### src/rtl/multi_counter.sv
// multi_counter: NCH independent up/down counter/timer channels behind a simple
// valid/ready register port, with a channel-0 logic-analyzer preload path.
module multi_counter #(
  parameter int BITS = 32,
  parameter int NCH  = 4
) (
  input  logic                clk,
  input  logic                reset_n,
  input  logic                valid,
  input  logic [3:0]          wstrb,
  input  logic [31:0]         addr,
  input  logic [31:0]         wdata,
  output logic                ready,
  output logic [31:0]         rdata,
  input  logic [BITS-1:0]     la_write,
  input  logic [BITS-1:0]     la_input,
  output logic [NCH*BITS-1:0] count,
  output logic [NCH-1:0]      irq
);

  localparam int CH_W = (NCH > 1) ? $clog2(NCH) : 1;

  typedef enum logic [1:0] {
    REG_CTRL   = 2'd0,
    REG_COUNT  = 2'd1,
    REG_LIMIT  = 2'd2,
    REG_STATUS = 2'd3
  } reg_e;

  function automatic logic [31:0] merge_bytes(input logic [31:0] old_val,
                                              input logic [31:0] new_val,
                                              input logic [3:0]  be);
    logic [31:0] res;
    for (int b = 0; b < 4; b++) begin
      res[b*8 +: 8] = be[b] ? new_val[b*8 +: 8] : old_val[b*8 +: 8];
    end
    return res;
  endfunction

  logic [BITS-1:0] count_q [NCH];
  logic [BITS-1:0] limit_q [NCH];
  logic [NCH-1:0]  en_q, dir_q, reload_q, irq_en_q, hit_q;

  logic            accept, ch_valid, wr_en;
  logic [CH_W-1:0] ch_idx;
  reg_e            reg_sel;
  logic            unused_addr_bits;

  assign accept   = valid && !ready;
  // The whole upper address is decoded so an index of NCH is out of range
  // even when NCH is a power of two.
  assign ch_valid = (addr[31:4] < 28'(NCH));
  assign ch_idx   = addr[4+CH_W-1:4];
  assign reg_sel  = reg_e'(addr[3:2]);
  assign wr_en    = accept && ch_valid && (wstrb != 4'b0000);
  assign unused_addr_bits = ^addr[1:0];

  logic [NCH-1:0]  sel, fire, terminal;
  logic [BITS-1:0] step_val  [NCH];
  logic [BITS-1:0] count_wr  [NCH];
  logic [BITS-1:0] limit_wr  [NCH];
  logic [31:0]     rd_val;

  // NOTE: every signal driven here gets a default first so no path leaves it
  // unassigned; otherwise synthesis infers a latch.
  always_comb begin
    sel      = '0;
    fire     = '0;
    terminal = '0;
    rd_val   = '0;
    for (int i = 0; i < NCH; i++) begin
      step_val[i] = count_q[i];
      count_wr[i] = BITS'(merge_bytes(32'(count_q[i]), wdata, wstrb));
      limit_wr[i] = BITS'(merge_bytes(32'(limit_q[i]), wdata, wstrb));
      terminal[i] = dir_q[i] ? (count_q[i] == '0) : (count_q[i] == limit_q[i]);
      fire[i]     = en_q[i] && terminal[i];
      sel[i]      = wr_en && (ch_idx == CH_W'(i));
      if (!terminal[i]) begin
        step_val[i] = dir_q[i] ? count_q[i] - 1'b1 : count_q[i] + 1'b1;
      end else if (reload_q[i]) begin
        step_val[i] = dir_q[i] ? limit_q[i] : '0;
      end
      if (ch_valid && (ch_idx == CH_W'(i))) begin
        case (reg_sel)
          REG_CTRL:   rd_val = {28'b0, irq_en_q[i], reload_q[i], dir_q[i], en_q[i]};
          REG_COUNT:  rd_val = 32'(count_q[i]);
          REG_LIMIT:  rd_val = 32'(limit_q[i]);
          REG_STATUS: rd_val = {31'b0, hit_q[i]};
          default:    rd_val = '0;
        endcase
      end
    end
  end

  // NOTE: count/limit arrays are reset like plain flops because their reset
  // values are architecturally visible on the count bus and through reads.
  always_ff @(posedge clk or negedge reset_n) begin
    if (!reset_n) begin
      ready    <= 1'b0;
      rdata    <= '0;
      en_q     <= '0;
      dir_q    <= '0;
      reload_q <= '0;
      irq_en_q <= '0;
      hit_q    <= '0;
      for (int i = 0; i < NCH; i++) begin
        count_q[i] <= '0;
        limit_q[i] <= '1;
      end
    end else begin
      // NOTE: non-blocking assignments so every flop samples pre-edge values,
      // e.g. rdata captures the register contents before this cycle's write.
      ready <= accept;
      if (accept) rdata <= rd_val;
      for (int i = 0; i < NCH; i++) begin
        if (sel[i] && reg_sel == REG_COUNT) begin
          count_q[i] <= count_wr[i];
        end else if (i == 0 && la_write != '0) begin
          count_q[i] <= la_write & la_input;
        end else if (en_q[i]) begin
          count_q[i] <= step_val[i];
        end

        if (sel[i] && reg_sel == REG_LIMIT) limit_q[i] <= limit_wr[i];

        if (sel[i] && reg_sel == REG_CTRL && wstrb[0]) begin
          en_q[i]     <= wdata[0];
          dir_q[i]    <= wdata[1];
          reload_q[i] <= wdata[2];
          irq_en_q[i] <= wdata[3];
        end else if (fire[i] && !reload_q[i]) begin
          en_q[i] <= 1'b0;
        end

        // A terminal event beats a simultaneous write-one-to-clear.
        if (fire[i]) begin
          hit_q[i] <= 1'b1;
        end else if (sel[i] && reg_sel == REG_STATUS && wstrb[0] && wdata[0]) begin
          hit_q[i] <= 1'b0;
        end
      end
    end
  end

  always_comb begin
    count = '0;
    for (int i = 0; i < NCH; i++) count[i*BITS +: BITS] = count_q[i];
  end

  assign irq = hit_q & irq_en_q;

endmodule
### config.mk
export PLATFORM = asap7
export DESIGN_NAME = multi_counter
export DESIGN_NICKNAME = d
export VERILOG_FILES = /design/src/rtl/multi_counter.sv
export SDC_FILE = /design/constraint.sdc
export NUM_CORES = 1
export LEC_CHECK = 0
export BUFFER_PORTS_ARGS = -buffer_cell BUFx2_ASAP7_75t_R
export CAP_MARGIN = 20
export CORE_MARGIN = 1
export CORE_UTILIZATION = 55
export CORNER = TC
export CTS_BUF_LIST = BUFx4_ASAP7_75t_R
export DETAILED_ROUTE_END_ITERATION = 10
export GPL_TIMING_DRIVEN = 0
export PLACE_DENSITY = 0.79
export SLEW_MARGIN = 20
export SYNTH_ARGS = -nofsm -noshare
export SYNTH_HDL_FRONTEND = slang
export SYNTH_SLANG_ARGS = --single-unit
export TNS_END_PERCENT = 30
### constraint.sdc
# times in ps, capacitances in fF
create_clock -name clk -period 560 [get_ports clk]
set_clock_uncertainty 5 [all_clocks]
set_input_delay 28 -clock clk [delete_from_list [all_inputs] [get_ports clk]]
set_output_delay 28 -clock clk [all_outputs]
set_load 2 [all_outputs]
### Yosys cells after proc, flatten, opt, wreduce, memory -nomap -nowiden

Index checks and enable logic that the tools add are counted.

| word-level totals | value |
|---|---|
| register bits after elaboration | 309 |
| output and inout port bits | 165 |
| logic and storage cells | 256 |

| cells by class | value |
|---|---|
| bitwise logic cells | 2 |
| mux-type cells | 57 |
| reduce and logical (&&, ||, !) cells | 104 |
| add/sub/neg operators | 8 |
| order comparisons | 1 |
| equal/unequal tests | 30 |

Operators by type and width:

| operator | count |
|---|---|
| 2-to-1 mux 32 bit | 29 |
| case mux 32 bit (4 select lines) | 4 |
| adder 32 x 1 -> 32 bit, second input constant | 4 |
| equality test 32 bit | 4 |
| zero test 32 bit | 4 |
| subtractor 32 x 1 -> 32 bit, second input constant | 4 |
| AND reduction 3 bit | 16 |
| logical AND 1 bit | 47 |
| bitwise AND 32 bit | 1 |
| 2-to-1 mux 8 bit | 4 |
| inequality test 2 bit, second input constant | 16 |
| AND reduction 2 bit | 16 |
| nonzero test 32 bit | 1 |
| less-than comparator 28 x 3 -> 1 bit, second input constant | 1 |
| nonzero test 2 bit | 11 |
| 2-to-1 mux 1 bit | 20 |
| inequality test 3 x 2 -> 1 bit, second input constant | 3 |
| equality test 2 bit, second input constant | 4 |
| zero test 1 bit | 5 |
| bitwise AND 4 bit | 1 |
| equality test 2 x 1 -> 1 bit, second input constant | 2 |
| zero test 2 bit | 2 |
| inequality test 4 x 2 -> 1 bit, second input constant | 1 |
| nonzero test 4 bit | 1 |
| nonzero test 3 bit | 1 |

### Logic depth before layout (Yosys ltp)

Gate-level depths: netlist of the first run.

| depth | value |
|---|---|
| word-level depth | 10 |
| depth in mapped cells | 15 |

### Worst setup path before layout of the first run

OpenSTA, ideal clock, no wires.

| timing | value |
|---|---|
| kind | reg-to-reg |
| from | register dir_q[1] |
| to | register count_q, in the netlist count[62] |
| clock period less this slack | 544.3 ps |
| buffers on the path | 3 |
| stages on the path, launching flop included | 15 |
| slack | 15.7 ps |
| setup time | 28.1 ps |
| arrival time | 511.3 ps |
| data required time | 526.9 ps |
| cell sequence | DFFASRHQNx1 > INVx1 > BUFx2 > BUFx2 > BUFx2 > FAx1 > OR4x1 > AND2x2 > AO221x1 > OA21x2 > OR5x1 > NAND2x1 > XNOR2x2 > OA211x2 > OAI22x1 |

| between the ends | value |
|---|---|
| word-level cells in the longest chain between the ends | 5 |
| elaborated cells on any way between the ends | 9 |
| those cells by class | eq/ne: 1; mux: 7; reduce/logical: 1 |

RTL lines:

| what | RTL line | text |
|---|---|---|
| start: declaration | 42 | `logic [NCH-1:0] en_q, dir_q, reload_q, irq_en_q, hit_q;` |
| start signal: indexed assignment | 128 | `dir_q[i] <= wdata[1];` |
| 2-to-1 mux 32 bit | 81 | `step_val[i] = dir_q[i] ? limit_q[i] : '0;` |
| 2-to-1 mux 32 bit | 80 | `end else if (reload_q[i]) begin` |
| 2-to-1 mux 32 bit | 78 | `if (!terminal[i]) begin` |
| 2-to-1 mux 32 bit | 120 | `end else if (en_q[i]) begin` |
| 2-to-1 mux 32 bit | 116 | `if (sel[i] && reg_sel == REG_COUNT) begin` |
| end signal: indexed assignment | 117 | `count_q[i] <= count_wr[i];` |
| end signal: indexed assignment | 119 | `count_q[i] <= la_write & la_input;` |
| end signal: indexed assignment | 121 | `count_q[i] <= step_val[i];` |
| end: declaration | 40 | `logic [BITS-1:0] count_q [NCH];` |

Several ways; a longest one is shown, not always the timed one. The select of a mux whose other input is x is not followed.
A chain may end at the register's enable or synchronous reset.

### Worst setup path after layout of the first run

Ends and elaborated chain as after synthesis.

==> results of run 1 <==
## worst reg2reg max path, stage delays in order, from the launching register on
cell and delay (ps):
DFFASRHQNx1 86, INVx2 25, BUFx2 36, BUFx5 48
FAx1 49, OR4x1 45, AND2x2 22, AO221x1 34
OA21x2 32, OR5x1 42, NAND2x1 19, XNOR2x2 37
OA211x2 32, OAI22x1 15
## per-layer routing
layer	GRT usage (%)	share of wire (%)	up-vias
M7	0.139	0.073	-
M1	-	-	14000
M4	12.5	22	1201
M6	0.556	0.70	2
M3	41.8	44	5986
M2	46.1	25	22700
M5	9.77	7.6	109
## cell families (layout without fill, tap and decap cells)
family | count (synthesis) | count (layout)
compound gates | 1263 | 1263
simple gates | 975 | 975
buf+inv | 614 | 1248
flops | 309 | 309
xor+xnor | 279 | 279
fa+ha+maj | 4 | 4
other cells | 1 | 309
## cells in the final DEF, fill, tap and decap left out, types with 38 or more instances in the layout
cell and count:
DFFASRHQNx1 309, OR5x1 77, OAI21x1 69, AOI21x1 38
TIEHIx1 309, AO22x1 138, OR3x1 122, AND2x2 121
NOR2x1 94, AND4x1 97, NAND2x1 198, AND3x1 80
INVx1 267, OR2x2 46, XOR2x2 140, BUFx2 815
OAI22x1 88, BUFx4 92, OA21x2 300, XNOR2x2 138
AO221x1 41, OR4x1 92, OA211x2 92, AO21x1 367
## what timing repair did
item                       CTS  global route
setup endpoints to repair   30            16
pin swaps                    3             1
hold buffers               237             5
setup buffers                4             0
hold endpoints to repair   436             7
## layout make-up
class / instances / area (um^2) / area share, %
clock inverter: 14 / 0.860 / 0.169
sequential: 309 / 117 / 23.0
inverter: 274 / 12.1 / 2.37
clock buffer: 92 / 9.39 / 1.84
buffer: 336 / 26.0 / 5.11
tie: 309 / 13.5 / 2.65
multi-input combinational: 2521 / 282 / 55.4
timing repair buffer: 532 / 40.5 / 7.95
tap: 261 / 7.61 / 1.49
## worst paths after layout
kind,startpoint,end,slack [ps],cells after the start
min in group asynchronous,reset_n,count[91],10,7
hold reg to reg,rdata[2],rdata[2],54,1
setup / recovery,dir_q[1],count[62],7,13
setup reg to reg,dir_q[1],count[62],7,13
max in group asynchronous,reset_n,limit_q[77],279,9
hold / removal,wdata[24],count[120],0.4,5
## registers in the layout, summed over array words and instances (netlist names)
register	cells
irq_en_q	4
en_q	4
hit_q	4
ready	1
limit_q	128
reload_q	4
rdata	32
count	128
dir_q	4
## through the flow
stage | hold slack [ps] | area [um^2] | power (mW)
final | 0.415 | 510 | 1.30
after floorplan | -3.67 | 451 | 0.608
after global routing | 0.425 | 510 | 1.32
after global placement | 52.8 | 479 | 0.696
after detailed placement | 37.4 | 481 | 0.699
after CTS | 0.0670 | 509 | 1.28
## power breakdown
group	switching, mW	internal (mW)
logic	0.158	0.101
clock network	0.275	0.295
registers	0.00560	0.463
==> results.md, run 1 <==
* Post-synth top cells: AO21x1 (367), DFFASRHQNx1 (309), BUFx2 (302)
* Final WL at 17.8 mm
* Total core area at 792 um^2
* Crit path buffers/inverters at 3
* Port Buffers at 282
* Cell row count at 104
* M3 Wirelength at 7.80 mm
* Worst Hold Class: input pin to flip-flop
* Area share of the largest cell type after synthesis at 26.8%
* Drt first pass iters at 5
* Slowest cell on the critical path: DFFASRHQNx1
* Worst path required time at 644 ps
* Synth Cell Area at 438 um^2
* Area Overhead vs Synth at 16.4%
* Ys Warns at 1
* Adder-cell share of the synthesized area at 0.186%
* Placed insts at 4,300
* Antenna Cells at 0
* Top_reg_cell synth: DFFASRHQNx1
* Sum Neg Setup Slack at 0 ps
* Post-route ant nets at 0
* Pwr dens at 2550 nW/um^2
* Compound-Gate Fraction of Synth Area at 33.0%
* Die H at 30.2 um
* Routability Congestion at 0.723
* Post-synthesis xor/xnor area fraction at 10.2%
* FF+latch count, synth at 309
* Largest net degree at the start of global routing at 71
* Die X at 30.2 um
* DRT M2 WL at 4.50 mm
* Fillcell total at 4,501
* Largest cells by area after synthesis: DFFASRHQNx1 (27%), AO21x1 (7.3%), OA21x2 (7.0%), XOR2x2 (5.1%), XNOR2x2 (5.1%)
* Post-synth top area cell: DFFASRHQNx1
* Latest clock arrival within the worst-skew pair at 115 ps
* WP data arrival at 636 ps
* Synth unique cells at 53
* Crit-path leading delay family: simple AND/OR/NAND/NOR gates
* Vias per Instance at 9.47
* Unrepaired setup endpoints after global routing: no
* Max-cap check violation count at 0
* Finished Layout Cells at 4,648
* Post-synthesis sequential area ratio at 26.8%
* Cell Chain, Critical Path: INVx2, BUFx2, BUFx5, FAx1, OR4x1, AND2x2, AO221x1, OA21x2, OR5x1, NAND2x1, XNOR2x2, OA211x2, OAI22x1
* CP Class: flip-flop to flip-flop
* Final core utilization at 64.4%
* Slowest cell delay on critical path at 86 ps
* Async set-or-reset flop fraction in the synthesized netlist at 100%
* Clock slew at reported path FFs at 18 ps
* DIE AREA at 913 um^2
* Nets at 4,480
* DP HPWL at 13.1 mm
* Critical path fanouts, max at 19
* Starting Density at 55.3%
* CTS buffer count at 58
* M4 WL at 3.99 mm
* VDD IR max at 1.32 mV
* Final WS setup at 7.42 ps
* Total gr overflow at 0
* Slew headroom at 44.5%
* Share of layout cells above drive strength 1 at 43.9%
* Final Max Tran Viols at 0
* DR iter-0 viols at 1,353
* Critical path endpoint category: flip-flop
* Final hold violations at 0
* Main combinational cell family by area after synthesis: compound AO/OA/AOI/OAI gates
* Residual DRC at 0
* Root buf cell: BUFx4
* Total track usage at 22.3%
* Tcrit/Tclk final at 98.7%
* Total number of vias at 44,000
* Slew at the pin with the worst max-slew slack at 177 ps
* Tmin final at 553 ps
* Final setup fails at 0
* WL per Instance at 3.83 um
* Mapped Cells at 3,445
* Status: complete, no violations
* Max Clk Rate at 1810 MHz
* Simple-gate share of the synthesized area at 21.1%
* First-pass GRT wire length at 24.2 mm
* Most common cell in the netlist: AO21x1
* CTS tree: built
* Mean cell area of the mapped netlist at 0.127 um^2
* Clock Sinks at 309
* CP Launch Type: flip-flop
* Leak at 500 nW
* Dpl ws at -50.2 ps
* Ports at 300
* Vias in the first global route at 36,000
* H-Tree Level Count at 2
* Bufs on Longest Clock Path at 3
(Power assumes the default switching activity.)
==> run 2, diff against run 1 <==
Settings changed: MAX_ROUTING_LAYER from default to M5.
==> results.md, run 2 (synthesis results as in run 1) <==
* Routability Congestion at 0.830
* Critical path fanouts, max at 10
* Starting Density at 55.3%
* Worst hold slack at 1.85 ps
* Share of layout cells above drive strength 1 at 43.9%
* Largest net degree at the start of global routing at 71
* Total number of vias at 44,200
* Vias per Instance at 9.50
* Worst Hold Class: input pin to flip-flop
* Clock Sinks at 309
* Port Buffers at 282
* Reg-to-Reg Start: count[15]
* WL per Instance at 3.83 um
* Residual DRC at 0
* Status: complete, no violations
* Root buf cell: BUFx4
* Slew headroom at 43.7%
* Antenna Cells at 0
* H-Tree Level Count at 2
* Max-cap check violation count at 0
* DR iter-0 viols at 1,461
* Leak at 500 nW
* Latest clock arrival within the worst-skew pair at 116 ps
* Clock slew at reported path FFs at 18 ps
* Min-delay src: la_write[12]
* Vias in the first global route at 35,500
* Bufs on Longest Clock Path at 3
* CP Class: flip-flop to flip-flop
* CTS buffer count at 58
* Tmin final at 551 ps
* Final hold violations at 0
* DP HPWL at 13.1 mm
* Tcrit/Tclk final at 98.4%
* Max Clk Rate at 1820 MHz
* DIE AREA at 913 um^2
* Ports at 300
* Final WL at 17.8 mm
* Commonest non-fill, non-tap cell in the layout: BUFx2
* Critical path endpoint category: flip-flop
* Total track usage at 29.1%
* Nets at 4,479
* Die X at 30.2 um
* Total gr overflow at 0
* VDD IR max at 1.32 mV
* Slew at the pin with the worst max-slew slack at 180 ps
* Worst path required time at 654 ps
* Pwr dens at 2550 nW/um^2
* Worst setup startpoint: count[15]
* Final Max Tran Viols at 0
* Final core utilization at 64.4%
* Die H at 30.2 um
* CTS tree: built
* Post-route ant nets at 0
* Drt first pass iters at 5
* Total core area at 792 um^2
* CP Launch Type: flip-flop
* Area Overhead vs Synth at 16.4%
* First-pass GRT wire length at 24.4 mm
* Cell row count at 104
* Unrepaired setup endpoints after global routing: no
* Final setup fails at 0
* WP data arrival at 645 ps
* Commonest cells after routing, fill and taps aside: BUFx2 (814), AO21x1 (367), DFFASRHQNx1 (309), TIEHIx1 (309), OA21x2 (300)
[run 2: cell types whose count changed in the layout (fill, tap and decap cells not counted)]
cell / previous run / this run
BUFx2: 815 / 814
[run 2: worst max-delay path, cell delays in order (launching register included)]
cell,delay (ps)
DFFASRHQNx1,69
BUFx4f,32
AND4x1,53
AND5x1,67
NAND2x1,45
OA31x2,60
OA21x2,32
BUFx3,25
OAI22x1,47
BUFx3,44
OA21x2,27
BUFx2,17
[run 2: report_power, final]
| group | switching (mW) | leakage (nW) | internal (mW) |
|---|---|---|---|
| clock network | 0.275 | 11.8 | 0.295 |
| registers | 0.00563 | 52.2 | 0.463 |
| logic | 0.158 | 436 | 0.101 |
| total | 0.438 | 500 | 0.859 |
[run 2: through the flow]
step	area, um^2	setup WS [ps]	std cells	power [mW]	TNS, ps
6_report	509	9.06	4647	1.30	0
5_1_grt	509	2.79	4647	1.32	0
4_1_cts	509	0.359	4645	1.28	0
3_5_place_dp	481	-50.3	4300	0.699	-579
3_3_place_gp	479	-433	4296	0.696	-74731
2_1_floorplan	451	15.7	3753	0.608	0
[run 2: worst paths after layout]
path | slack [ps] | cells past startpoint | endpoint
min in group asynchronous | 14 | 7 | count[91]
worst min-delay path | 2 | 5 | count[12]
worst max register to register | 9 | 11 | count[5]
worst max-delay path | 9 | 11 | count[5]
worst min register to register | 54 | 1 | rdata[2]
max in group asynchronous | 256 | 9 | limit_q[77]
[run 2: routing by layer]
metal / up-vias / track usage [%] / wire [um]
M1: 14000 / - / -
M2: 23000 / 48.3 / 4710
M3: 6105 / 44.0 / 8120
M4: 1000 / 10.5 / 3920
M5: 0 / 6.97 / 1050
M6: 0 / - / 0
M7: - / - / 0
[run 2: what timing repair did]
action,CTS,global route
setup buffers,4,0
hold endpoints to repair,436,6
pin swaps,3,1
hold buffers,237,4
setup endpoints to repair,30,17
[run 2: final cells by class]
| type | instances | area, um^2 |
|---|---|---|
| Fill cell | 4503 | 282 |
| Timing Repair Buffer | 531 | 40.4 |
| Clock buffer | 92 | 9.39 |
| Buffer | 336 | 26.0 |
| Clock inverter | 14 | 0.860 |
| Tap cell | 261 | 7.61 |
| Sequential cell | 309 | 117 |
| Multi-Input combinational cell | 2521 | 282 |
| Tie cell | 309 | 13.5 |
| Inverter | 274 | 12.1 |
==> run 3, diff against run 2 <==
Settings changed: ABC_AREA from default to 1.
==> results.md, run 3 <==
* Pwr dens at 2370 nW/um^2
* Commonest cells after routing, fill and taps aside: BUFx2 (777), NOR2x1 (563), INVx1 (533), NAND2x1 (454), AOI21x1 (322)
* Commonest non-fill, non-tap cell in the layout: BUFx2
* Overall Power at 1.34 mW
* Slew at the pin with the worst max-slew slack at 152 ps
* Final WS setup at 18.5 ps
* Synth unique cells at 36
* Bufs on Longest Clock Path at 3
* Most common cell in the netlist: NOR2x1
* CP Launch Type: flip-flop
* Synth Cell Area at 493 um^2
* Final setup fails at 0
* VDD IR max at 1.38 mV
* Total number of vias at 44,900
* Area Overhead vs Synth at 15.3%
* Cell Chain, Critical Path: BUFx3, INVx1, BUFx2, BUFx2, FAx1, NOR2x1, NAND2x1, OAI21x1, AOI21x1, NOR2x1, INVx1, NAND2x1, AOI21x1, INVx1, NAND2x1, AOI21x1, OAI21x1
* Tmin final at 541 ps
* Post-route ant nets at 0
* Flop pwr share at 38.3%
* Leak at 542 nW
* Starting Density at 55.6%
* Max-cap check violation count at 0
* Mapped Cells at 4,176
* Share of layout cells above drive strength 1 at 30.6%
* Cell row count at 110
* Combinational share of power at 21.0%
* Unrepaired setup endpoints after global routing: no
* FF+latch count, synth at 309
* Total core area at 887 um^2
* Drt first pass iters at 6
* Final Max Tran Viols at 0
* Clock slew at reported path FFs at 20 ps
* Mean cell area of the mapped netlist at 0.118 um^2
* Root buf cell: BUFx4
* Post-synthesis sequential area ratio at 23.8%
* Port Buffers at 278
* Tcrit/Tclk final at 96.7%
* Dpl ws at 26.4 ps
* Max Clk Rate at 1850 MHz
* Vias in the first global route at 38,500
* Worst Hold Class: input pin to flip-flop
* Crit-path leading delay family: buffers and inverters
* Async set-or-reset flop fraction in the synthesized netlist at 100%
* Clock Sinks at 309
* DP HPWL at 13.7 mm
* Die H at 31.9 um
* NetSw at 0.466 mW
* Top_reg_cell synth: DFFASRHQNx1
* H-Tree Level Count at 2
* DIE AREA at 1020 um^2
* Slew headroom at 52.5%
* Largest net degree at the start of global routing at 66
* Slowest cell on the critical path: DFFASRHQNx1
* Final WL at 17.8 mm
* Largest cells by area after synthesis: DFFASRHQNx1 (24%), NOR2x1 (10%), NAND2x1 (8.1%), AOI21x1 (7.6%), XOR2x2 (6.6%)
* DR iter-0 viols at 1,175
* Vias per Instance at 8.25
* Switch share at 34.7%
* Slowest cell delay on critical path at 76 ps
* First-pass GRT wire length at 24.8 mm
* Post-CTS Repair Setup Buffers at 0
* Critical path endpoint category: flip-flop
* Ys Warns at 1
* P_int at 0.878 mW
* Worst path required time at 649 ps
* Nets at 5,262
* Latest clock arrival within the worst-skew pair at 116 ps
* Crit path buffers/inverters at 6
* Total gr overflow at 0
* Critical Path Stages at 17
* Antenna Cells at 0
* Routability Congestion at 0.868
* Status: complete, no violations
* Final hold violations at 0
* Post-synth top cells: NOR2x1 (563), INVx1 (533), NAND2x1 (454)
* Clk pwr share at 40.6%
* WP data arrival at 630 ps
* Critical path fanouts, max at 10
* CTS buffer count at 56
* Total track usage at 26.3%
* FF-to-FF path depth at 17
* Hold depth at 7
* Post-synth top area cell: DFFASRHQNx1
* CTS tree: built
* Area share of the largest cell type after synthesis at 23.8%
* Residual DRC at 0
* Die X at 31.9 um
* Final core utilization at 64.1%
* WL per Instance at 3.27 um
* Ports at 300
* CP Class: flip-flop to flip-flop
run 3: cell count changes after synthesis, moves of 70 or more:
cell	change
AO21x1	-81
AOI21x1	+284
BUFx2	-100
INVx1	+265
NAND2x1	+256
NOR2x1	+469
OA211x2	-91
OA21x2	-181
OAI21x1	+209
OR3x1	-95
OR4x1	-70
OR5x1	-77
run 3: power groups by stage:
stage	Clock [mW]	Combinational [mW]	Sequential, mW
2_1_floorplan	0	0.143	0.527
3_3_place_gp	0	0.228	0.532
3_5_place_dp	0	0.235	0.529
4_1_cts	0.532	0.271	0.515
5_1_grt	0.558	0.286	0.515
6_report	0.546	0.283	0.515
run 3: final timing paths:
path,end,slack [ps],from
max,count[94],19,dir_q[2]
min,count[95],2,wdata[31]
max in group asynchronous,limit_q[49],315,reset_n
min in group asynchronous,count[25],21,reset_n
max reg2reg,count[94],19,dir_q[2]
min reg2reg,hit_q[0],51,en_q[0]
run 3: worst register-to-register path, stage delays in order (launching register included):
cell         delay (ps)
DFFASRHQNx1          76
BUFx3                43
INVx1                42
BUFx2                52
BUFx2                46
FAx1                 42
NOR2x1               30
NAND2x1              18
OAI21x1              15
AOI21x1              21
NOR2x1               23
INVx1                15
NAND2x1              17
AOI21x1              22
INVx1                14
NAND2x1              14
AOI21x1              13
OAI21x1              13
run 3: repair_timing:
item,CTS,global route
hold buffers,294,4
hold endpoints to repair,435,6
resized for setup,0,0
run 3: metrics by stage:
| stage | instance area (um^2) | hold slack, ps | std cells | setup TNS [ps] |
|---|---|---|---|---|
| after floorplan | 506 | -3.67 | 4484 | 0 |
| after global placement | 535 | 50.3 | 5038 | -75259 |
| after detailed placement | 537 | 23.4 | 5043 | 0 |
| after CTS | 568 | 0.111 | 5437 | 0 |
| after global routing | 568 | 0.778 | 5441 | 0 |
| final | 568 | 1.69 | 5441 | 0 |
run 3: cell families (layout without fill, tap and decap cells):
kind of cell	count (synthesis)	count (layout)	share of synthesized area, %
and+or+nand+nor	1513	1513	28.1
xor gates and xnor gates	337	337	11.0
other	1	309	0.00887
AOI/OAI and AO/OA	1241	1241	28.7
adders and majority gates	4	4	0.166
DFF	309	309	23.8
buffers and inverters	771	1452	8.34
run 3: layout make-up:
cell class,count,area (um^2)
Tie cell,309,13.5
Inverter,542,23.8
Clock buffer,82,8.37
Clock inverter,18,1.08
Fill cell,4865,319
Buffer,229,17.3
Tap cell,276,8.05
Sequential cell,309,117
Multi-Input combinational cell,3095,335
Timing Repair Buffer,581,44.3
run 3: metal layers:
metal / global-route usage [%] / routed length, um / vias up / share of wire [%]
M1: - / - / 15300 / -
M2: 42.6 / 4930 / 23800 / 28
M3: 41.1 / 8510 / 5050 / 48
M4: 10.2 / 3660 / 694 / 21
M5: 4.73 / 711 / 0 / 4.0
M6: - / 0 / 0 / 0
M7: - / 0 / - / 0
